This run uses the IHP SG13G2 PDK with a modified .lib file. The gates' delay, capacitance and power values were changed, so the results differ from those of the original IHP SG13G2. The other PDK files (.lef, .gds, wire RC) are unchanged.

==> src/rtl/rr_arb_lock.sv <==
// Round-robin arbiter with per-grant frame lock, abort detection and hold watchdog.
// The grant is registered; priority rotates past each winner.
module rr_arb_lock #(
    parameter int RR_WIDTH    = 8,
    parameter int RR_WIDTH_L2 = $clog2(RR_WIDTH),
    parameter int HOLD_MAX    = 2048,
    parameter int CNT_W       = 12
) (
    input  logic                   clk,
    input  logic                   rst,
    input  logic [RR_WIDTH-1:0]    req,
    input  logic [RR_WIDTH-1:0]    done,
    output logic [RR_WIDTH-1:0]    gnt,
    output logic [RR_WIDTH_L2-1:0] gnt_bin,
    output logic                   gnt_vld,
    output logic                   abort,
    output logic                   tmo
);

    typedef enum logic {
        S_IDLE,
        S_LOCK
    } state_t;

    localparam logic [CNT_W-1:0] HOLD_SAT  = CNT_W'(HOLD_MAX);
    localparam logic [CNT_W-1:0] HOLD_LAST = (HOLD_MAX == 0) ? '0 : CNT_W'(HOLD_MAX - 1);
    localparam bit               WDOG_EN   = (HOLD_MAX != 0);

    state_t                 r_state, w_state_nxt;
    logic [RR_WIDTH-1:0]    r_gnt, w_gnt_nxt;
    logic [RR_WIDTH_L2-1:0] r_gnt_bin, w_gnt_bin_nxt;
    logic                   r_gnt_vld, w_gnt_vld_nxt;
    logic                   r_abort, w_abort_nxt;
    logic                   r_tmo, w_tmo_nxt;
    logic [RR_WIDTH_L2-1:0] r_ptr, w_ptr_nxt;
    logic [CNT_W-1:0]       r_hold, w_hold_nxt;

    logic [RR_WIDTH-1:0]    w_cand;
    logic [RR_WIDTH-1:0]    w_rot;
    logic                   w_any;
    logic [RR_WIDTH_L2-1:0] w_off;
    logic [RR_WIDTH_L2:0]   w_sum;
    logic [RR_WIDTH_L2-1:0] w_win;
    logic [RR_WIDTH_L2-1:0] w_win_inc;
    logic                   w_done_g;
    logic                   w_req_g;
    logic                   w_tmo_hit;
    logic                   w_release;
    logic                   w_load;

    // Rotating scan: rotate candidates so ptr lands at bit 0, take the first set bit,
    // then map the offset back to an absolute index modulo RR_WIDTH.
    always_comb begin
        w_cand = req & ~r_gnt;
        w_rot  = RR_WIDTH'({w_cand, w_cand} >> r_ptr);
        w_any  = 1'b0;
        w_off  = '0;
        for (int unsigned i = 0; i < RR_WIDTH; i++) begin
            if (!w_any && w_rot[RR_WIDTH_L2'(i)]) begin
                w_any = 1'b1;
                w_off = RR_WIDTH_L2'(i);
            end
        end
        w_sum     = {1'b0, r_ptr} + {1'b0, w_off};
        w_win     = (w_sum >= (RR_WIDTH_L2+1)'(RR_WIDTH))
                    ? RR_WIDTH_L2'(w_sum - (RR_WIDTH_L2+1)'(RR_WIDTH))
                    : RR_WIDTH_L2'(w_sum);
        w_win_inc = (w_win == RR_WIDTH_L2'(RR_WIDTH - 1)) ? '0 : w_win + RR_WIDTH_L2'(1);
    end

    assign w_done_g  = |(done & r_gnt);
    assign w_req_g   = |(req & r_gnt);
    assign w_tmo_hit = WDOG_EN && (r_hold == HOLD_LAST);

    always_comb begin
        w_state_nxt   = r_state;
        w_gnt_nxt     = r_gnt;
        w_gnt_bin_nxt = r_gnt_bin;
        w_gnt_vld_nxt = r_gnt_vld;
        w_abort_nxt   = 1'b0;
        w_tmo_nxt     = 1'b0;
        w_ptr_nxt     = r_ptr;
        w_hold_nxt    = r_hold;
        w_release     = 1'b0;
        w_load        = 1'b0;

        case (r_state)
            S_IDLE: begin
                w_load = w_any;
            end
            S_LOCK: begin
                if (r_hold < HOLD_SAT) begin
                    w_hold_nxt = r_hold + CNT_W'(1);
                end
                if (w_done_g) begin
                    w_release = 1'b1;
                end else if (!w_req_g) begin
                    w_release   = 1'b1;
                    w_abort_nxt = 1'b1;
                end else if (w_tmo_hit) begin
                    w_release = 1'b1;
                    w_tmo_nxt = 1'b1;
                end
                if (w_release) begin
                    if (w_any) begin
                        w_load = 1'b1;
                    end else begin
                        w_gnt_nxt     = '0;
                        w_gnt_vld_nxt = 1'b0;
                        w_state_nxt   = S_IDLE;
                    end
                end
            end
            default: begin
                w_state_nxt = S_IDLE;
            end
        endcase

        if (w_load) begin
            w_gnt_nxt     = RR_WIDTH'(1) << w_win;
            w_gnt_bin_nxt = w_win;
            w_gnt_vld_nxt = 1'b1;
            w_ptr_nxt     = w_win_inc;
            w_hold_nxt    = '0;
            w_state_nxt   = S_LOCK;
        end
    end

    always_ff @(posedge clk) begin
        if (rst) begin
            r_state   <= S_IDLE;
            r_gnt     <= '0;
            r_gnt_bin <= '0;
            r_gnt_vld <= 1'b0;
            r_abort   <= 1'b0;
            r_tmo     <= 1'b0;
            r_ptr     <= '0;
            r_hold    <= '0;
        end else begin
            r_state   <= w_state_nxt;
            r_gnt     <= w_gnt_nxt;
            r_gnt_bin <= w_gnt_bin_nxt;
            r_gnt_vld <= w_gnt_vld_nxt;
            r_abort   <= w_abort_nxt;
            r_tmo     <= w_tmo_nxt;
            r_ptr     <= w_ptr_nxt;
            r_hold    <= w_hold_nxt;
        end
    end

    assign gnt     = r_gnt;
    assign gnt_bin = r_gnt_bin;
    assign gnt_vld = r_gnt_vld;
    assign abort   = r_abort;
    assign tmo     = r_tmo;

endmodule

==> config.mk <==
export PLATFORM = ihp-sg13g2
export DESIGN_NAME = rr_arb_lock
export DESIGN_NICKNAME = d
export VERILOG_FILES = /design/src/rtl/rr_arb_lock.sv
export SDC_FILE = /design/constraint.sdc
export NUM_CORES = 1
export LEC_CHECK = 0
export BUFFER_PORTS_ARGS = -buffer_cell sg13g2_buf_2
export CORE_ASPECT_RATIO = 1.5
export CORE_MARGIN = 20
export CORE_UTILIZATION = 60
export DETAILED_ROUTE_END_ITERATION = 12
export LIB_FILES = /design/modified/sg13g2_stdcell_typ_1p20V_25C.lib
export PLACE_DENSITY = 0.82
export REMOVE_ABC_BUFFERS = 1
export SLEW_MARGIN = 20
export SYNTH_ARGS = -nofsm -noshare
export SYNTH_HDL_FRONTEND = slang
export SYNTH_SLANG_ARGS = --single-unit
==> constraint.sdc <==
create_clock -name clk -period 1.85 [get_ports clk]
set_input_delay 0.37 -clock clk [delete_from_list [all_inputs] [get_ports clk]]
set_output_delay 0.37 -clock clk [all_outputs]
set_load 0.02 [all_outputs]
==> ihp-sg13g2_excerpts/config.mk <==
# Some lines of ihp-sg13g2/config.mk
# A value set with ?= is a default, which the design's own settings replace.
export DONT_USE_CELLS += \
sg13g2_lgcp_1 \
sg13g2_sighold \
sg13g2_slgcp_1 \
sg13g2_dfrbp_2
export CORE_MARGIN ?= 17.5
export PLACE_DENSITY ?= 0.65
export MIN_ROUTING_LAYER    ?= Metal2
export MAX_ROUTING_LAYER    ?= Metal5
==> ihp-sg13g2_excerpts/tech.lef <==
# Some lines of ihp-sg13g2/lef/sg13g2_tech.lef
LAYER Metal1
  TYPE ROUTING ;
  DIRECTION HORIZONTAL ;
  PITCH 0.42 ;
  WIDTH 0.16 ;
END Metal1
LAYER Metal2
  TYPE ROUTING ;
  DIRECTION VERTICAL ;
  PITCH 0.48 ;
  WIDTH 0.20 ;
END Metal2
LAYER Metal3
  TYPE ROUTING ;
  DIRECTION HORIZONTAL ;
  PITCH 0.42 ;
  WIDTH 0.20 ;
END Metal3
LAYER Metal4
  TYPE ROUTING ;
  DIRECTION VERTICAL ;
  PITCH 0.48 ;
  WIDTH 0.20 ;
END Metal4
LAYER Metal5
  TYPE ROUTING ;
  DIRECTION HORIZONTAL ;
  PITCH 0.42 ;
  WIDTH 0.20 ;
END Metal5
# Some lines of ihp-sg13g2/lef/sg13g2_stdcell.lef
SITE CoreSite
  CLASS CORE ;
  SIZE 0.48 BY 3.78 ;
END CoreSite
==> ihp-sg13g2_excerpts/setRC.tcl <==
# Some lines of ihp-sg13g2/setRC.tcl
# kohm/um and pF/um, for estimates until the routed wires are extracted.
set_layer_rc -layer Metal2 -resistance 2.53519E-03 -capacitance 1.69121E-04
set_layer_rc -layer Metal3 -resistance 1.54329E-03 -capacitance 1.82832E-04
set_layer_rc -layer Metal4 -resistance 6.31424E-04 -capacitance 1.66454E-04
set_layer_rc -layer Metal5 -resistance 6.84051E-04 -capacitance 8.57431E-05
set_wire_rc -signal -resistance 2.07259E-03 -capacitance 1.73072E-04
set_wire_rc -clock -resistance 2.48603E-03 -capacitance 1.44812E-04
==> ihp-sg13g2_excerpts/modified/cells.lib <==
/* Modified .lib (not the original IHP SG13G2 values) */
/* Excerpt of the modified library that the flow read. It holds, for a selection of cell families,
   the type with the most total area after synthesis (run 1). It also covers part of the worst setup
   path after synthesis (run 1). Some of that path's arcs have their delay table, with only the
   index points near the path's slews and loads. Where several tables fit an arc's edges, the
   slowest sets its delay; tables that set no delay on this path are left out. Further tables are
   examples, with their first few index points only. Everything else is left out. */
/* /design/modified/sg13g2_stdcell_typ_1p20V_25C.lib (modified) */
library (sg13g2_stdcell_typ_1p20V_25C) {
  delay_model : table_lookup;
  capacitive_load_unit (1,pf);
  leakage_power_unit : "1pW";
  time_unit : "1ns";
  voltage_unit : "1V";
  input_threshold_pct_fall : 50;
  input_threshold_pct_rise : 50;
  nom_voltage : 1.2;
  output_threshold_pct_fall : 50;
  output_threshold_pct_rise : 50;
  slew_lower_threshold_pct_fall : 20;
  slew_lower_threshold_pct_rise : 20;
  slew_upper_threshold_pct_fall : 80;
  slew_upper_threshold_pct_rise : 80;
  power_lut_template (POWER_7x7ds1) {
    variable_1 : input_transition_time;
    variable_2 : total_output_net_capacitance;
  }
  lu_table_template (TIMING_DELAY_7x7ds1) {
    variable_1 : input_net_transition;
    variable_2 : total_output_net_capacitance;
  }
  power_lut_template (passive_POWER_7x1ds1) {
    variable_1 : input_transition_time;
  }
  cell (sg13g2_a21oi_1) {
    area : 9.072;
    cell_leakage_power : 83.5682;
    pin (Y) {
      direction : "output";
      function : "!((A1*A2)+B1)";
      max_capacitance : 0.3;
    }
    pin (A1) {
      direction : "input";
      capacitance : 0.00213988;
      rise_capacitance : 0.00212;
      fall_capacitance : 0.00215976;
    }
    pin (A2) {
      direction : "input";
      capacitance : 0.00216514;
      rise_capacitance : 0.00219803;
      fall_capacitance : 0.00213224;
    }
    pin (B1) {
      direction : "input";
      capacitance : 0.00204359;
      rise_capacitance : 0.00209365;
      fall_capacitance : 0.00199353;
    }
  }
  cell (sg13g2_a21oi_2) {
    area : 14.5152;
    pin (Y) {
      direction : "output";
      function : "!((A1*A2)+B1)";
      max_capacitance : 0.6;
      timing () {
        related_pin : "A2";
        timing_sense : negative_unate;
        timing_type : combinational;
        cell_rise (TIMING_DELAY_7x7ds1) {
          index_1 ("0.0186, 0.0966");
          index_2 ("0.001, 0.0468, 0.078");
          values ( \
            "0.0606845, 0.22101, 0.328503", \
            "0.0934728, 0.260439, 0.368082" \
          );
        }
      }
    }
    pin (A1) {
      direction : "input";
      capacitance : 0.00412726;
      rise_capacitance : 0.00408826;
      fall_capacitance : 0.00416625;
    }
    pin (A2) {
      direction : "input";
      capacitance : 0.004317;
      rise_capacitance : 0.00438167;
      fall_capacitance : 0.00425233;
    }
    pin (B1) {
      direction : "input";
      capacitance : 0.00400448;
      rise_capacitance : 0.00410497;
      fall_capacitance : 0.00390398;
    }
  }
  cell (sg13g2_and2_1) {
    area : 9.072;
    cell_leakage_power : 127.977;
    pin (X) {
      direction : "output";
      function : "(A*B)";
      max_capacitance : 0.3;
      timing () {
        related_pin : "A";
        timing_sense : positive_unate;
        timing_type : combinational;
        cell_rise (TIMING_DELAY_7x7ds1) {
          index_1 ("0.0186, 0.0966");
          index_2 ("0.001, 0.0234, 0.039");
          values ( \
            "0.0649715, 0.13238, 0.175209", \
            "0.0965175, 0.16488, 0.207635" \
          );
        }
      }
    }
    pin (A) {
      direction : "input";
      capacitance : 0.00231373;
      rise_capacitance : 0.00231538;
      fall_capacitance : 0.00231207;
    }
    pin (B) {
      direction : "input";
      capacitance : 0.00230787;
      rise_capacitance : 0.00235644;
      fall_capacitance : 0.00225929;
    }
  }
  cell (sg13g2_buf_16) {
    area : 45.36;
    cell_leakage_power : 1066.75;
    pin (X) {
      direction : "output";
      function : "A";
      max_capacitance : 4.8;
      timing () {
        related_pin : "A";
        timing_sense : positive_unate;
        timing_type : combinational;
        cell_rise (TIMING_DELAY_7x7ds1) {
          index_1 ("0.0186, 0.0966, 0.174");
          index_2 ("0.001, 0.3744");
          values ( \
            "0.0447757, 0.103954", \
            "0.074888, 0.135021", \
            "0.0944208, 0.156166" \
          );
        }
      }
      internal_power () {
        related_pin : "A";
        rise_power (POWER_7x7ds1) {
          index_1 ("0.0186, 0.0966, 0.174");
          index_2 ("0.001, 0.3744, 0.624");
          values ( \
            "0.122323, 0.136126, 0.137046", \
            "0.1204, 0.12998, 0.133159", \
            "0.122359, 0.12788, 0.128832" \
          );
        }
      }
    }
    pin (A) {
      direction : "input";
      capacitance : 0.0117644;
      rise_capacitance : 0.0119617;
      fall_capacitance : 0.0115672;
    }
  }
  cell (sg13g2_dfrbpq_1) {
    area : 48.9888;
    cell_leakage_power : 622.83;
    pin (Q) {
      direction : "output";
      function : "IQ";
      max_capacitance : 0.3;
      timing () {
        related_pin : "CLK";
        timing_sense : non_unate;
        timing_type : rising_edge;
        cell_rise (TIMING_DELAY_7x7ds1) {
          index_1 ("0.0186, 0.0966, 0.174");
          index_2 ("0.001, 0.0234");
          values ( \
            "0.181322, 0.257005", \
            "0.224904, 0.301254", \
            "0.25468, 0.33089" \
          );
        }
      }
    }
    pin (CLK) {
      direction : "input";
      capacitance : 0.00274198;
      rise_capacitance : 0.00293966;
      fall_capacitance : 0.00251136;
      internal_power () {
        rise_power (passive_POWER_7x1ds1) {
          index_1 ("0.0186, 0.0966, 0.174");
          values ( \
            "0.0148027, 0.0142851, 0.0143204" \
          );
        }
      }
    }
    pin (D) {
      direction : "input";
      capacitance : 0.00140542;
      rise_capacitance : 0.00139543;
      fall_capacitance : 0.00141542;
    }
    pin (RESET_B) {
      direction : "input";
      capacitance : 0.00503579;
      rise_capacitance : 0.00504562;
      fall_capacitance : 0.0050276;
    }
    ff (IQ,IQN) {
      clear : "RESET_B'";
      clocked_on : "CLK";
      next_state : "D";
    }
  }
  cell (sg13g2_inv_1) {
    area : 5.4432;
    cell_leakage_power : 56.7029;
    pin (Y) {
      direction : "output";
      function : "!(A)";
      max_capacitance : 0.3;
      timing () {
        related_pin : "A";
        timing_sense : negative_unate;
        timing_type : combinational;
        cell_rise (TIMING_DELAY_7x7ds1) {
          index_1 ("0.0186, 0.0966, 0.174");
          index_2 ("0.001, 0.0234, 0.039");
          values ( \
            "0.0170687, 0.0704644, 0.106354", \
            "0.0330617, 0.105725, 0.143044", \
            "0.0410512, 0.133655, 0.175327" \
          );
        }
      }
    }
    pin (A) {
      direction : "input";
      capacitance : 0.0026954;
      rise_capacitance : 0.00274405;
      fall_capacitance : 0.00264677;
    }
  }
  cell (sg13g2_mux2_2) {
    area : 19.9584;
    pin (X) {
      direction : "output";
      function : "(!S*A0)+(S*A1)";
      max_capacitance : 0.6;
      timing () {
        related_pin : "A0";
        timing_sense : positive_unate;
        timing_type : combinational;
        cell_fall (TIMING_DELAY_7x7ds1) {
          index_1 ("0.0186, 0.0966, 0.174");
          index_2 ("0.001, 0.0468, 0.078");
          values ( \
            "0.0809674, 0.141876, 0.16889", \
            "0.103909, 0.164976, 0.192267", \
            "0.122979, 0.185501, 0.212755" \
          );
        }
      }
    }
    pin (A0) {
      direction : "input";
      capacitance : 0.00271664;
      rise_capacitance : 0.00275532;
      fall_capacitance : 0.00267795;
    }
    pin (A1) {
      direction : "input";
      capacitance : 0.00281776;
      rise_capacitance : 0.00285658;
      fall_capacitance : 0.00277895;
    }
    pin (S) {
      direction : "input";
      capacitance : 0.00494134;
      rise_capacitance : 0.00498683;
      fall_capacitance : 0.00489584;
    }
  }
  cell (sg13g2_mux4_1) {
    area : 38.1024;
    cell_leakage_power : 497.523;
    pin (X) {
      direction : "output";
      function : "(A0*(!S0*!S1))+(A1*(S0*!S1))+(A2*(!S0*S1))+(A3*(S0*S1))";
      max_capacitance : 0.3;
      internal_power () {
        related_pin : "S1";
        rise_power (POWER_7x7ds1) {
          index_1 ("0.0186, 0.0966, 0.174");
          index_2 ("0.001, 0.0234");
          values ( \
            "0.0109316, 0.0113714", \
            "0.0113629, 0.0118956", \
            "0.0117627, 0.0121656" \
          );
        }
      }
    }
    pin (A0) {
      direction : "input";
      capacitance : 0.00272675;
      rise_capacitance : 0.00276936;
      fall_capacitance : 0.00268414;
    }
    pin (A1) {
      direction : "input";
      capacitance : 0.00270455;
      rise_capacitance : 0.00274454;
      fall_capacitance : 0.00266456;
    }
    pin (A2) {
      direction : "input";
      capacitance : 0.00272543;
      rise_capacitance : 0.00276634;
      fall_capacitance : 0.00268451;
    }
    pin (A3) {
      direction : "input";
      capacitance : 0.00278595;
      rise_capacitance : 0.00282572;
      fall_capacitance : 0.00274618;
    }
    pin (S0) {
      direction : "input";
      capacitance : 0.0080838;
      rise_capacitance : 0.00963405;
      fall_capacitance : 0.00653356;
    }
    pin (S1) {
      direction : "input";
      capacitance : 0.00491769;
      rise_capacitance : 0.00497183;
      fall_capacitance : 0.00486354;
    }
  }
  cell (sg13g2_nand2_1) {
    area : 7.2576;
    cell_leakage_power : 62.5591;
    pin (Y) {
      direction : "output";
      function : "!(A*B)";
      max_capacitance : 0.3;
    }
    pin (A) {
      direction : "input";
      capacitance : 0.00225103;
      rise_capacitance : 0.00228356;
      fall_capacitance : 0.00221849;
    }
    pin (B) {
      direction : "input";
      capacitance : 0.00232293;
      rise_capacitance : 0.0024149;
      fall_capacitance : 0.00223096;
    }
  }
  cell (sg13g2_nand2b_1) {
    area : 9.072;
    pin (Y) {
      direction : "output";
      function : "!(!A_N*B)";
      max_capacitance : 0.3;
      timing () {
        related_pin : "B";
        timing_sense : negative_unate;
        timing_type : combinational;
        cell_fall (TIMING_DELAY_7x7ds1) {
          index_1 ("0.0186, 0.0966");
          index_2 ("0.001, 0.0234");
          values ( \
            "0.0333128, 0.116605", \
            "0.0538288, 0.14781" \
          );
        }
      }
    }
    pin (A_N) {
      direction : "input";
      capacitance : 0.0017489;
      rise_capacitance : 0.00177224;
      fall_capacitance : 0.00172556;
    }
    pin (B) {
      direction : "input";
      capacitance : 0.00235979;
      rise_capacitance : 0.00245209;
      fall_capacitance : 0.00226749;
    }
  }
  cell (sg13g2_nor2_1) {
    area : 7.2576;
    cell_leakage_power : 80.4358;
    pin (Y) {
      direction : "output";
      function : "!(A+B)";
      max_capacitance : 0.3;
      timing () {
        related_pin : "A";
        timing_sense : negative_unate;
        timing_type : combinational;
        cell_rise (TIMING_DELAY_7x7ds1) {
          index_1 ("0.0186, 0.0966");
          index_2 ("0.001, 0.0234");
          values ( \
            "0.0427869, 0.176375", \
            "0.0669228, 0.208121" \
          );
        }
      }
    }
    pin (A) {
      direction : "input";
      capacitance : 0.00234132;
      rise_capacitance : 0.00231938;
      fall_capacitance : 0.00236327;
    }
    pin (B) {
      direction : "input";
      capacitance : 0.00224768;
      rise_capacitance : 0.00230443;
      fall_capacitance : 0.00219091;
    }
  }
  cell (sg13g2_o21ai_1) {
    area : 9.072;
    cell_leakage_power : 105.111;
    pin (Y) {
      direction : "output";
      function : "!((A1+A2)*B1)";
      max_capacitance : 0.3;
      timing () {
        related_pin : "A2";
        timing_sense : negative_unate;
        timing_type : combinational;
        cell_fall (TIMING_DELAY_7x7ds1) {
          index_1 ("0.0186, 0.0966, 0.174");
          index_2 ("0.001, 0.0234, 0.039");
          values ( \
            "0.0271325, 0.0922344, 0.136523", \
            "0.0431703, 0.116431, 0.161292", \
            "0.0519372, 0.13638, 0.183367" \
          );
        }
      }
    }
    pin (A1) {
      direction : "input";
      capacitance : 0.00269724;
      rise_capacitance : 0.00277134;
      fall_capacitance : 0.00262314;
    }
    pin (A2) {
      direction : "input";
      capacitance : 0.00267248;
      rise_capacitance : 0.00282203;
      fall_capacitance : 0.00252293;
    }
    pin (B1) {
      direction : "input";
      capacitance : 0.0025677;
      rise_capacitance : 0.0026397;
      fall_capacitance : 0.00249571;
    }
  }
  cell (sg13g2_or4_1) {
    area : 14.5152;
    cell_leakage_power : 109.216;
    pin (X) {
      direction : "output";
      function : "(A+B+C+D)";
      max_capacitance : 0.3;
      timing () {
        related_pin : "A";
        timing_sense : positive_unate;
        timing_type : combinational;
        cell_rise (TIMING_DELAY_7x7ds1) {
          index_1 ("0.0186, 0.0966, 0.174");
          index_2 ("0.001, 0.0234");
          values ( \
            "0.0574175, 0.116612", \
            "0.0940355, 0.1531", \
            "0.119339, 0.179454" \
          );
        }
      }
    }
    pin (A) {
      direction : "input";
      capacitance : 0.00173386;
      rise_capacitance : 0.00174268;
      fall_capacitance : 0.00172504;
    }
    pin (B) {
      direction : "input";
      capacitance : 0.00167309;
      rise_capacitance : 0.00169661;
      fall_capacitance : 0.00164958;
    }
    pin (C) {
      direction : "input";
      capacitance : 0.00165114;
      rise_capacitance : 0.0016853;
      fall_capacitance : 0.00161699;
    }
    pin (D) {
      direction : "input";
      capacitance : 0.00159613;
      rise_capacitance : 0.001666;
      fall_capacitance : 0.00152627;
    }
  }
  cell (sg13g2_tiehi) {
    area : 7.2576;
    cell_leakage_power : 48.7755;
    pin (L_HI) {
      direction : "output";
      function : "1";
    }
  }
  cell (sg13g2_xnor2_1) {
    area : 14.5152;
    pin (Y) {
      direction : "output";
      function : "!(A^B)";
      max_capacitance : 0.3;
      timing () {
        related_pin : "B";
        timing_sense : non_unate;
        timing_type : combinational;
        cell_rise (TIMING_DELAY_7x7ds1) {
          index_1 ("0.0186, 0.0966");
          index_2 ("0.001, 0.0234");
          values ( \
            "0.0428974, 0.163991", \
            "0.0686496, 0.196763" \
          );
        }
      }
    }
    pin (A) {
      direction : "input";
      capacitance : 0.00511583;
      rise_capacitance : 0.00514603;
      fall_capacitance : 0.00508563;
    }
    pin (B) {
      direction : "input";
      capacitance : 0.00463036;
      rise_capacitance : 0.00464975;
      fall_capacitance : 0.00461098;
    }
  }
  cell (sg13g2_xor2_1) {
    area : 14.5152;
    cell_leakage_power : 136.765;
    pin (X) {
      direction : "output";
      function : "(A^B)";
      max_capacitance : 0.3;
      timing () {
        related_pin : "A";
        timing_sense : positive_unate;
        timing_type : combinational;
        when : "!B";
        cell_rise (TIMING_DELAY_7x7ds1) {
          index_1 ("0.0966, 0.174, 0.3294, 0.6408");
          index_2 ("0.001, 0.0234");
          values ( \
            "0.0989188, 0.220064", \
            "0.121587, 0.242157", \
            "0.155004, 0.274912", \
            "0.202763, 0.32423" \
          );
        }
      }
    }
    pin (A) {
      direction : "input";
      capacitance : 0.0052282;
      rise_capacitance : 0.00529042;
      fall_capacitance : 0.00516596;
    }
    pin (B) {
      direction : "input";
      capacitance : 0.00467341;
      rise_capacitance : 0.00474726;
      fall_capacitance : 0.00459955;
    }
  }
}
The following results are with the modified .lib, not the original.
# --- Cells and area after synthesis (run 1), for the excerpt's cell types ---
synth_cells_by_type:
  columns: ["lib_cell", "count", "total_area_um2"]
  rows:
  - ["dfrbpq_1", 30, 1469.7]
  - ["mux4_1", 16, 609.6]
  - ["buf_16", 4, 181.4]
  - ["nand2_1", 23, 166.9]
  - ["a21oi_1", 18, 163.3]
  - ["mux2_2", 7, 139.7]
  - ["nor2_1", 18, 130.6]
  - ["xor2_1", 9, 130.6]
  - ["nand2b_1", 12, 108.9]
  - ["xnor2_1", 7, 101.6]
  - ["o21ai_1", 9, 81.6]
  - ["and2_1", 4, 36.3]
  - ["a21oi_2", 2, 29.0]
  - ["inv_1", 4, 21.8]
  - ["or4_1", 1, 14.5]
  - ["tiehi", 1, 7.3]
  - ["other types (22)", 87, 1070.2]
  - ["all cells", 252, 4463.1]

# --- Cell delays on the worst setup path before layout (run 1) ---
# OpenSTA, ideal clock, no wires.
synth_path_start:
  path_kind: "input to register"
  input_arrival_ns: 0.3700
synth_arcs:
  columns: ["lib_cell", "pins", "edges", "in_slew_ns", "output_load_pF", "arc_delay_ns", "out_arrival_ns"]
  rows:
  - ["nand2b_1", "B to Y", "rise to fall", 0.0000, 0.0108, 0.0637, 0.4337]
  - ["mux4_1", "A3 to X", "fall to fall", 0.0681, 0.0027, 0.1360, 0.5698]
  - ["mux2_2", "A0 to X", "fall to fall", 0.0259, 0.0043, 0.0875, 0.6572]
  - ["a221oi_1", "B2 to Y", "fall to rise", 0.0267, 0.0028, 0.1506, 0.8079]
  - ["o21ai_1", "A2 to Y", "rise to fall", 0.1254, 0.0084, 0.0721, 0.8800]
  - ["xnor2_1", "B to Y", "fall to rise", 0.0487, 0.0207, 0.1618, 1.0418]
  - ["xor2_1", "A to X", "rise to rise", 0.1828, 0.0077, 0.1595, 1.2012]
  - ["nand4_1", "D to Y", "rise to fall", 0.0946, 0.0042, 0.1183, 1.3195]
  - ["a21oi_2", "A2 to Y", "fall to rise", 0.0847, 0.0014, 0.0899, 1.4094]
synth_path_end:
  arrival_ns: 1.4094
  required_time_ns: 1.7064
  setup_slack_ns: 0.2969

The following results are with the modified .lib, not the original.
==> results of run 1 <==
[where the power goes]
| group | switching (mW) | internal [mW] | total (mW) |
|---|---|---|---|
| Combinational | 0.819 | 1.21 | 2.03 |
| Sequential | 0.0671 | 1.41 | 1.48 |
| Clock | 0.140 | 0.300 | 0.441 |
| Total | 1.03 | 2.92 | 3.94 |
[repair_timing]
action                                  in CTS  in global routing
setup buffers                                0                  1
gates resized for setup                      0                  4
endpoints found under the setup margin       0                  9
[cell type report]
class,instances,area [um2],area share [%]
clock inverters,2,10.9,0.220
inverters,6,50.8,1.03
tie cells,30,218,4.39
repair buffers,54,464,9.37
flip-flops and latches,30,1470,29.7
multi-input cells,202,2610,52.7
clock buffers,9,131,2.64
[registers in the layout, summed over array words and instances (netlist names)]
name	cells
tmo	1
r_ptr	3
r_state	1
gnt_bin	3
gnt	8
r_hold	12
abort	1
gnt_vld	1
[worst min-delay path by stage]
stage                  to  cells past startpoint
2_1_floorplan  r_hold[11]                      2
3_3_place_gp   gnt_bin[0]                      2
3_5_place_dp   gnt_bin[0]                      2
4_1_cts        gnt_bin[0]                      2
5_1_grt        gnt_bin[0]                      2
6_report       gnt_bin[0]                      2
[kinds of logic after synthesis]
logic type | count (synthesis)
compound gates | 44
simple gates | 112
buf+inv | 19
xor+xnor | 16
flops | 30
other cells | 1
mux | 30
[metal layers]
metal   share of wire, %  routed length [um]  vias to the layer above
Metal5                 0                   0                        -
Metal4               7.5                 610                        0
Metal3                34                2740                       76
Metal2                59                4730                      931
Metal1                 -                   -                     1098
[through the flow]
step / hold WS, ns / worst slack (ns) / std cells
detailed placement: 0.317 / 0.0344 / 321
CTS: 0.328 / 0.0839 / 332
floorplan: 0.309 / -0.0701 / 268
global placement: 0.312 / 0.0554 / 321
finish: 0.325 / 0.118 / 333
global route: 0.343 / 0.00529 / 333
[Yosys cell counts]
master	count
dfrbpq_1	30
nand2_1	23
a21oi_1	18
nor2_1	18
mux4_1	16
nand4_1	13
nand2b_1	12
a22oi_1	9
o21ai_1	9
xor2_1	9
nand3_1	8
nor2b_2	8
nor3_1	8
mux2_1	7
mux2_2	7
xnor2_1	7
nor2b_1	6
a21o_1	5
and2_1	4
buf_16	4
buf_8	4
inv_1	4
a21oi_2	2
and3_1	2
and4_1	2
buf_1	2
buf_4	2
nand3b_1	2
nor4_1	2
a221oi_1	1
buf_2	1
inv_4	1
inv_8	1
nor3_2	1
nor4_2	1
or2_1	1
or4_1	1
tiehi	1
[worst register-to-register path, delay by kind of cell (launching register included)]
family / cells / stage delay (ns)
muxes: 2 / 0.30
AOI/OAI and AO/OA: 4 / 0.52
buffers and inverters: 1 / 0.19
and+or+nand+nor: 2 / 0.35
DFF: 1 / 0.23
==> impl_metrics.csv, run 1 <==
group,metric,value,unit
finish,drive_gt1_share,19.8,%
worst_setup_path,r2r.worst_path.cells,9,
sta,timing.final.crit_share,93.6,%
clocking,clockRootBuffer,"buf_4",
finish,num-fill-cells,381,
synthesis,seq_area_frac_synth,32.9,%
sta,fin_crit,1.73,ns
grt,grt_start_max_net_pins,9,
synthesis,synth_comb_area_leader,"simple AND/OR/NAND/NOR gates",
synthesis,synthesis.area,4460,um2
worst_setup_path,critPathLaunch,"r_ptr[2]",
grt,busiest_layer,"Metal2",
pwr,ir_drop,6600,uV
worst_setup_path,critPathArrivalTime,1.74,ns
sta,drv_fanout,0,
worst_setup_path,cp_slowest_cell,"dfrbpq_1",
worst_setup_path,worstSetupPathType,"reg -> reg",
placement,numPortBuffers,31,
detailed_routing,vias,2105,
detailed_routing,drc,0,
pwr,p_total,3.94,mW
placement,gp_congestion,0.489,
clocking,cts_hold_buf,0,
detailed_routing,drt-pass1-iter-count,4,
synthesis,synthTopCellsByArea,"dfrbpq_1, mux4_1, buf_16",
worst_setup_path,worstReg2RegEnd,"gnt[4]",
placement,hpwl,6750,um
clocking,cts_buffer_depth,2,
floorplanning,die_w,110,um
sta,setup_viol,0,
synthesis,syn_area_per_cell,17.7,um2
sta,slew_headroom,91.1,%
sta,rsz0062_at_grt,"false",
grt,use_metal3,8.64,%
sta,tightest_slew,0.223,ns
grt,grtUsagemetal2,22.3,%
synthesis,yosys.area_share.xor_xnor,5.20,%
detailed_routing,wl,8090,um
floorplanning,rows,27,
grt,track_usage,7.33,%
synthesis,synth_seq_cells,30,
finish,final_cell_mix,"buf_2, tiehi, dfrbpq_1",
floorplanning,num_tap_cells,0,
worst_setup_path,crit_path_start_kind,"flip-flop",
worst_setup_path,crit_fanout,6,
pwr,leakage,139,nW
synthesis,ys_warn_count,1,
floorplanning,start_util,62.4,%
sta,fin_tns_setup,0,ns
synthesis,synth_mux_area_share,19.6,%
synthesis,yosys.area_share.simple,23.5,%
flow_run,cap_violations,0,
grt,use_metal4,0.267,%
clocking,clk_latency,0.16,ns
detailed_routing,via_per_inst,6.32,
synthesis,synth_compound_area_share,10.1,%
pwr,power_density,796,nW/um2
worst_setup_path,worst-path-buf-inv,1,
outcome,outcome,"finished clean",
worst_setup_path,r2r_slack,0.12,ns
synthesis,synth_cell_types,38,
detailed_routing,drtIter0Drc,109,
detailed_routing,wire_per_inst,24.3,um
floorplanning,pin_count,32,
synthesis,postSynthCellCount,252,
sta,slew_violations,0,
synthesis,synth.top_cell.area_share,32.9,%
finish,fin_util,69.3,%
grt,antenna_found_initial,0,
clocking,cts_made_buffers,9,
worst_setup_path,r2r_start,"r_ptr[2]",
placement,placed_cell_area,4790,um2
finish,layout_commonest_cell,"buf_2",
grt,first_global_vias,2071,
worst_setup_path,critPathMostFrequentCell,"a21oi_1",
sta,hold_violations,0,
grt,grt-ovfl-total,0,
clocking,cts_tree,"done",
finish,nNetsFinal,351,
floorplanning,die_h,146,um
synthesis,yosysTopAreaCell,"dfrbpq_1",
detailed_routing,antenna_left,0,
clocking,htreeDepth,3,
finish,final_area,4960,um2
sta,max_freq,0.577,GHz
worst_setup_path,critPathMaxStageDelay,0.23,ns
floorplanning,fp.dieArea,16100,um2
sta,clock_skew,0.00327,ns
worst_setup_path,crit_chain,"buf_1 -> mux4_1 -> mux2_1 -> a21oi_1 -> a21o_1 -> a21oi_1 -> nor3_2 -> nand4_1 -> a21oi_2",
worst_setup_path,cp_num_cells,9,
min_path,min_from,"gnt_bin[0]",
worst_setup_path,crit_path_end_kind,"flip-flop",
finish,diodes,0,
worst_setup_path,crit_path_end,"gnt[4]",
worst_setup_path,critPathTopFamily,"compound AO/OA/AOI/OAI gates",
grt,grt_pass1_wl,13100,um
worst_setup_path,worstPathRequired,1.86,ns
min_path,min-delay-path-class,"reg -> reg",
floorplanning,core_area,7150,um2
clocking,clkSinkCount,30,
clocking,clk_pin_slew,0.03,ns
finish,syn_to_final_growth,11.0,%
No activity file was read; power rests on OpenSTA's default activity.
==> run 2, diff against run 1 <==
--- a/config.mk
+++ b/config.mk
@@ -8,10 +8,11 @@
 export BUFFER_PORTS_ARGS = -buffer_cell sg13g2_buf_2
 export CORE_ASPECT_RATIO = 1.5
 export CORE_MARGIN = 20
-export CORE_UTILIZATION = 60
+export CORE_UTILIZATION = 66
+export CTS_BUF_LIST = sg13g2_buf_4 sg13g2_buf_8
 export DETAILED_ROUTE_END_ITERATION = 12
 export LIB_FILES = /design/modified/sg13g2_stdcell_typ_1p20V_25C.lib
-export PLACE_DENSITY = 0.82
+export PLACE_DENSITY = 0.9
 export REMOVE_ABC_BUFFERS = 1
 export SLEW_MARGIN = 20
 export SYNTH_ARGS = -nofsm -noshare
==> constraint.sdc (replaced) <==
create_clock -name clk -period 2.06 [get_ports clk]
set_input_delay 0.412 -clock clk [delete_from_list [all_inputs] [get_ports clk]]
set_output_delay 0.412 -clock clk [all_outputs]
set_load 0.02 [all_outputs]
The following results are with the modified .lib, not the original.
==> impl_metrics.csv, run 2 (synthesized netlist as in run 1, its figures left out) <==
group,metric,value,unit
worst_setup_path,crit_fanout,8,
pwr,clkPwrFrac,11.3,%
clocking,clk_latency,0.16,ns
floorplanning,rows,25,
clocking,cts_made_buffers,9,
clocking,cts_hold_buf,0,
sta,timing.final.crit_share,91.8,%
worst_setup_path,crit_chain,"inv_8 -> buf_2 -> nor2_1 -> a22oi_1 -> a221oi_1 -> o21ai_1 -> xnor2_1 -> xor2_1 -> nand4_1 -> a21oi_2",
floorplanning,fp.dieArea,15100,um2
grt,track_usage,8.35,%
finish,nNetsFinal,348,
grt,grtUsagemetal2,25.6,%
detailed_routing,via_per_inst,6.58,
flow_run,cap_violations,0,
grt,grt-ovfl-total,0,
floorplanning,core_area,6310,um2
sta,tightest_slew,0.301,ns
sta,fin_tns_setup,0,ns
worst_setup_path,critPathArrivalTime,1.90,ns
floorplanning,num_tap_cells,0,
pwr,power_frac_comb,50.9,%
sta,slew_violations,0,
detailed_routing,vias,2172,
floorplanning,start_util,70.8,%
pwr,power_frac_seq,37.8,%
placement,numPortBuffers,31,
finish,layout_commonest_cell,"buf_2",
floorplanning,die_h,141,um
finish,final_cells,330,
grt,use_metal3,9.01,%
outcome,outcome,"finished clean",
finish,num-fill-cells,264,
finish,syn_to_final_growth,10.5,%
worst_setup_path,crit_path_start_kind,"flip-flop",
clocking,htreeDepth,3,
sta,slew_headroom,88.0,%
clocking,clkSinkCount,30,
finish,top_register,"r_hold",
sta,hold_violations,0,
sta,drv_fanout,0,
sta,rsz0062_at_grt,"false",
pwr,leakage,103,nW
grt,grt_start_max_net_pins,9,
min_path,min-delay-path-class,"reg -> reg",
finish,diodes,0,
placement,gp_congestion,0.475,
grt,grt_pass1_wl,13500,um
detailed_routing,drt-pass1-iter-count,4,
worst_setup_path,worstSetupPathType,"reg -> reg",
grt,use_metal4,0.697,%
clocking,clockRootBuffer,"buf_4",
worst_setup_path,critPathMaxStageDelay,0.39,ns
clocking,cts_buffer_depth,2,
pwr,power_switching,0.964,mW
placement,pre_cts_ws,0.0133,ns
grt,first_global_vias,2058,
worst_setup_path,cp_slowest_cell,"dfrbpq_1",
placement,dp.cells,318,
sta,setup_slack,0.168,ns
pwr,ir_drop,7630,uV
finish,final_cell_mix,"buf_2, tiehi, dfrbpq_1",
worst_setup_path,crit_path_end_kind,"flip-flop",
pwr,intPower,2.58,mW
sta,whs,0.323,ns
sta,setup_viol,0,
sta,clock_skew,0.00308,ns
grt,busiest_layer,"Metal2",
sta,fin_crit,1.89,ns
finish,largest_reg_flops,12,
grt,antenna_found_initial,0,
worst_setup_path,worstPathRequired,2.07,ns
clocking,cts_tree,"done",
sta,max_freq,0.529,GHz
pwr,swShare,27.2,%
detailed_routing,drc,0,
detailed_routing,wl,8820,um
detailed_routing,antenna_left,0,
clocking,clk_pin_slew,0.03,ns
detailed_routing,drtIter0Drc,280,
placement,hpwl,7200,um
detailed_routing,wire_per_inst,26.7,um
floorplanning,pin_count,32,
pwr,power_density,719,nW/um2
floorplanning,die_w,107,um
finish,drive_gt1_share,20.0,%
-- run 2: path summary, 6_finish.rpt --
check	startpoint	end	slack, ns	cells after the start
max	r_ptr[0]	gnt[0]	0.17	10
min	gnt_bin[0]	gnt_bin[0]	0.32	2
max reg2reg	r_ptr[0]	gnt[0]	0.17	10
min reg2reg	gnt_bin[0]	gnt_bin[0]	0.32	2
-- run 2: per-stage QoR --
stage / area (um2) / total power [mW] / utilization (%)
6_report: 4930 / 3.55 / 78.2
5_1_grt: 4930 / 3.71 / 78.2
3_5_place_dp: 4770 / 3.12 / 75.7
4_1_cts: 4910 / 3.52 / 77.9
2_1_floorplan: 4350 / 2.69 / -
3_3_place_gp: 4770 / 3.07 / 75.7
-- run 2: what timing repair did --
action	in CTS	in global routing
gates resized for setup	0	2
endpoints found under the setup margin	0	13
setup buffers	0	1
-- run 2: metal layers --
layer   wire length [um]  up-vias
Metal4               804        0
Metal2              5310      967
Metal5                 0        -
Metal1                 -     1093
Metal3              2700      112
-- run 2: worst max-delay path: cells and delay by family (launching register included) --
family,cells,cell delay (ns)
AOI/OAI and AO/OA,4,0.55
and+or+nand+nor,2,0.22
DFF,1,0.39
xor gates and xnor gates,2,0.42
buffers and inverters,2,0.16
-- run 2: area by class of cell --
class,count,area [um2],share of cell area (%)
clock buffer,9,131,2.65
clock inverter,2,10.9,0.221
inverter,6,50.8,1.03
multi-input combinational,202,2620,53.1
sequential,30,1470,29.8
tie,30,218,4.42
timing repair buffer,51,432,8.76
-- run 2: power groups by stage --
| stage | clock, mW | sequential (mW) | combinational, mW |
|---|---|---|---|
| after floorplan | 0 | 1.41 | 1.29 |
| after global placement | 0 | 1.34 | 1.72 |
| after detailed placement | 0 | 1.34 | 1.77 |
| after CTS | 0.407 | 1.34 | 1.78 |
| after global routing | 0.433 | 1.35 | 1.93 |
| final | 0.403 | 1.34 | 1.81 |
==> run 3, diff against run 2 <==
--- a/config.mk
+++ b/config.mk
@@ -11,9 +11,9 @@
 export CORE_UTILIZATION = 66
 export CTS_BUF_LIST = sg13g2_buf_4 sg13g2_buf_8
 export DETAILED_ROUTE_END_ITERATION = 12
+export GPL_ROUTABILITY_DRIVEN = 0
 export LIB_FILES = /design/modified/sg13g2_stdcell_typ_1p20V_25C.lib
 export PLACE_DENSITY = 0.9
-export REMOVE_ABC_BUFFERS = 1
 export SLEW_MARGIN = 20
 export SYNTH_ARGS = -nofsm -noshare
 export SYNTH_HDL_FRONTEND = slang
The following results are with the modified .lib, not the original.
==> impl_metrics.csv, run 3 (synthesized netlist as in run 1, its figures left out) <==
group,metric,value,unit
finish,diodes,0,
min_path,min-delay-path-class,"reg -> reg",
worst_setup_path,critPathArrivalTime,1.92,ns
clocking,postCtsSetupBuffers,0,
worst_setup_path,crit_fanout,8,
finish,nNetsFinal,343,
finish,top_register,"r_hold",
worst_setup_path,worstPathRequired,2.07,ns
sta,hold_violations,0,
grt,track_usage,8.06,%
floorplanning,num_tap_cells,0,
worst_setup_path,cp_num_cells,9,
sta,clock_skew,0.00560,ns
finish,drive_gt1_share,19.4,%
worst_setup_path,worstSetupPathType,"reg -> reg",
sta,tightest_slew,0.399,ns
worst_setup_path,worst-path-buf-inv,1,
pwr,power_density,718,nW/um2
sta,fin_tns_setup,0,ns
clocking,clk_pin_slew,0.03,ns
worst_setup_path,cp_slowest_cell,"dfrbpq_1",
placement,numPortBuffers,31,
detailed_routing,wl,8460,um
grt,use_metal3,9.71,%
clocking,clk_latency,0.16,ns
grt,first_global_vias,2001,
floorplanning,core_area,6310,um2
clocking,cts_buffer_depth,2,
grt,grtUsagemetal2,23.7,%
sta,timing.final.crit_share,92.6,%
pwr,ir_drop,7620,uV
sta,rsz0062_at_grt,"false",
grt,busiest_layer,"Metal2",
detailed_routing,drc,0,
detailed_routing,vias,2134,
clocking,cts_made_buffers,9,
placement,hpwl,6970,um
finish,num-fill-cells,291,
detailed_routing,drt-pass1-iter-count,4,
worst_setup_path,crit_path_end_kind,"flip-flop",
worst_setup_path,critPathMaxStageDelay,0.35,ns
clocking,clockRootBuffer,"buf_4",
detailed_routing,via_per_inst,6.57,
finish,final_cell_mix,"buf_2, dfrbpq_1, tiehi",
clocking,clkSinkCount,30,
grt,grt_pass1_wl,13000,um
sta,setup_viol,0,
floorplanning,start_util,70.8,%
clocking,cts_hold_buf,0,
sta,fin_crit,1.91,ns
finish,syn_to_final_growth,9.35,%
grt,grt-ovfl-total,0,
grt,grt_start_max_net_pins,9,
worst_setup_path,r2r.worst_path.cells,9,
sta,max_freq,0.524,GHz
min_path,holdPathStages,2,
sta,drv_fanout,0,
floorplanning,rows,25,
detailed_routing,antenna_left,0,
outcome,outcome,"finished clean",
grt,use_metal4,0.380,%
clocking,cts_resized,0,
floorplanning,fp.dieArea,15100,um2
finish,layout_commonest_cell,"buf_2",
worst_setup_path,crit_path_start_kind,"flip-flop",
worst_setup_path,critPathTopFamily,"XOR/XNOR gates",
clocking,htreeDepth,3,
worst_setup_path,crit_chain,"buf_1 -> mux4_1 -> mux2_2 -> a221oi_1 -> o21ai_1 -> xnor2_1 -> xor2_1 -> nand4_1 -> a21oi_2",
grt,antenna_found_initial,0,
floorplanning,die_w,107,um
floorplanning,die_h,141,um
detailed_routing,wire_per_inst,26.0,um
sta,slew_headroom,84.1,%
detailed_routing,drtIter0Drc,197,
flow_run,cap_violations,0,
sta,slew_violations,0,
pwr,leakage,102,nW
finish,fin_util,77.4,%
clocking,cts_tree,"done",
floorplanning,pin_count,32,
finish,largest_reg_flops,12,
==> run 3: cell types whose count changed in the layout (fill, tap and decap cells not counted), sizes merged <==
cell,before,now
buf,60,55
==> run 3: final timing paths <==
check / slack [ns] / endpoint / startpoint
hold reg to reg: 0.33 / gnt_vld / gnt_vld
setup / recovery: 0.15 / gnt[0] / r_ptr[2]
hold / removal: 0.33 / gnt_vld / gnt_vld
setup reg to reg: 0.15 / gnt[0] / r_ptr[2]
==> run 3: where the power goes <==
group / internal, mW / switching [mW]
combinational: 1.03 / 0.734
sequential: 1.26 / 0.0775
clock: 0.270 / 0.135
total: 2.56 / 0.947
==> run 3: routing by layer <==
metal | vias up | wire, um
Metal5 | - | 0
Metal3 | 90 | 2860
Metal2 | 959 | 5020
Metal4 | 0 | 576
Metal1 | 1085 | -
==> run 3: cell type report <==
class	count	area [um2]	area share (%)
clock buffers	9	131	2.68
multi-input cells	202	2610	53.4
flip-flops and latches	30	1470	30.1
repair buffers	46	394	8.07
inverters	6	50.8	1.04
clock inverters	2	10.9	0.223
tie cells	30	218	4.46
==> run 3: per-stage QoR <==
| stage | total power, mW | hold WS [ns] | cells | setup slack [ns] | cell area (um2) |
|---|---|---|---|---|---|
| after CTS | 3.49 | 0.338 | 325 | 0.143 | 4880 |
| after floorplan | 2.95 | 0.303 | 281 | 0.465 | 4670 |
| after detailed placement | 3.08 | 0.329 | 314 | 0.156 | 4740 |
| final | 3.51 | 0.332 | 325 | 0.152 | 4880 |
| after global routing | 3.65 | 0.361 | 325 | 0.0294 | 4880 |
| after global placement | 3.05 | 0.318 | 314 | 0.172 | 4740 |
==> run 3: worst reg2reg max path, delay by kind of cell (launching register included) <==
family / cells / stage delay (ns)
AOI/OAI and AO/OA: 3 / 0.35
xor gates and xnor gates: 2 / 0.41
buffers and inverters: 1 / 0.20
DFF: 1 / 0.35
muxes: 2 / 0.31
and+or+nand+nor: 1 / 0.14
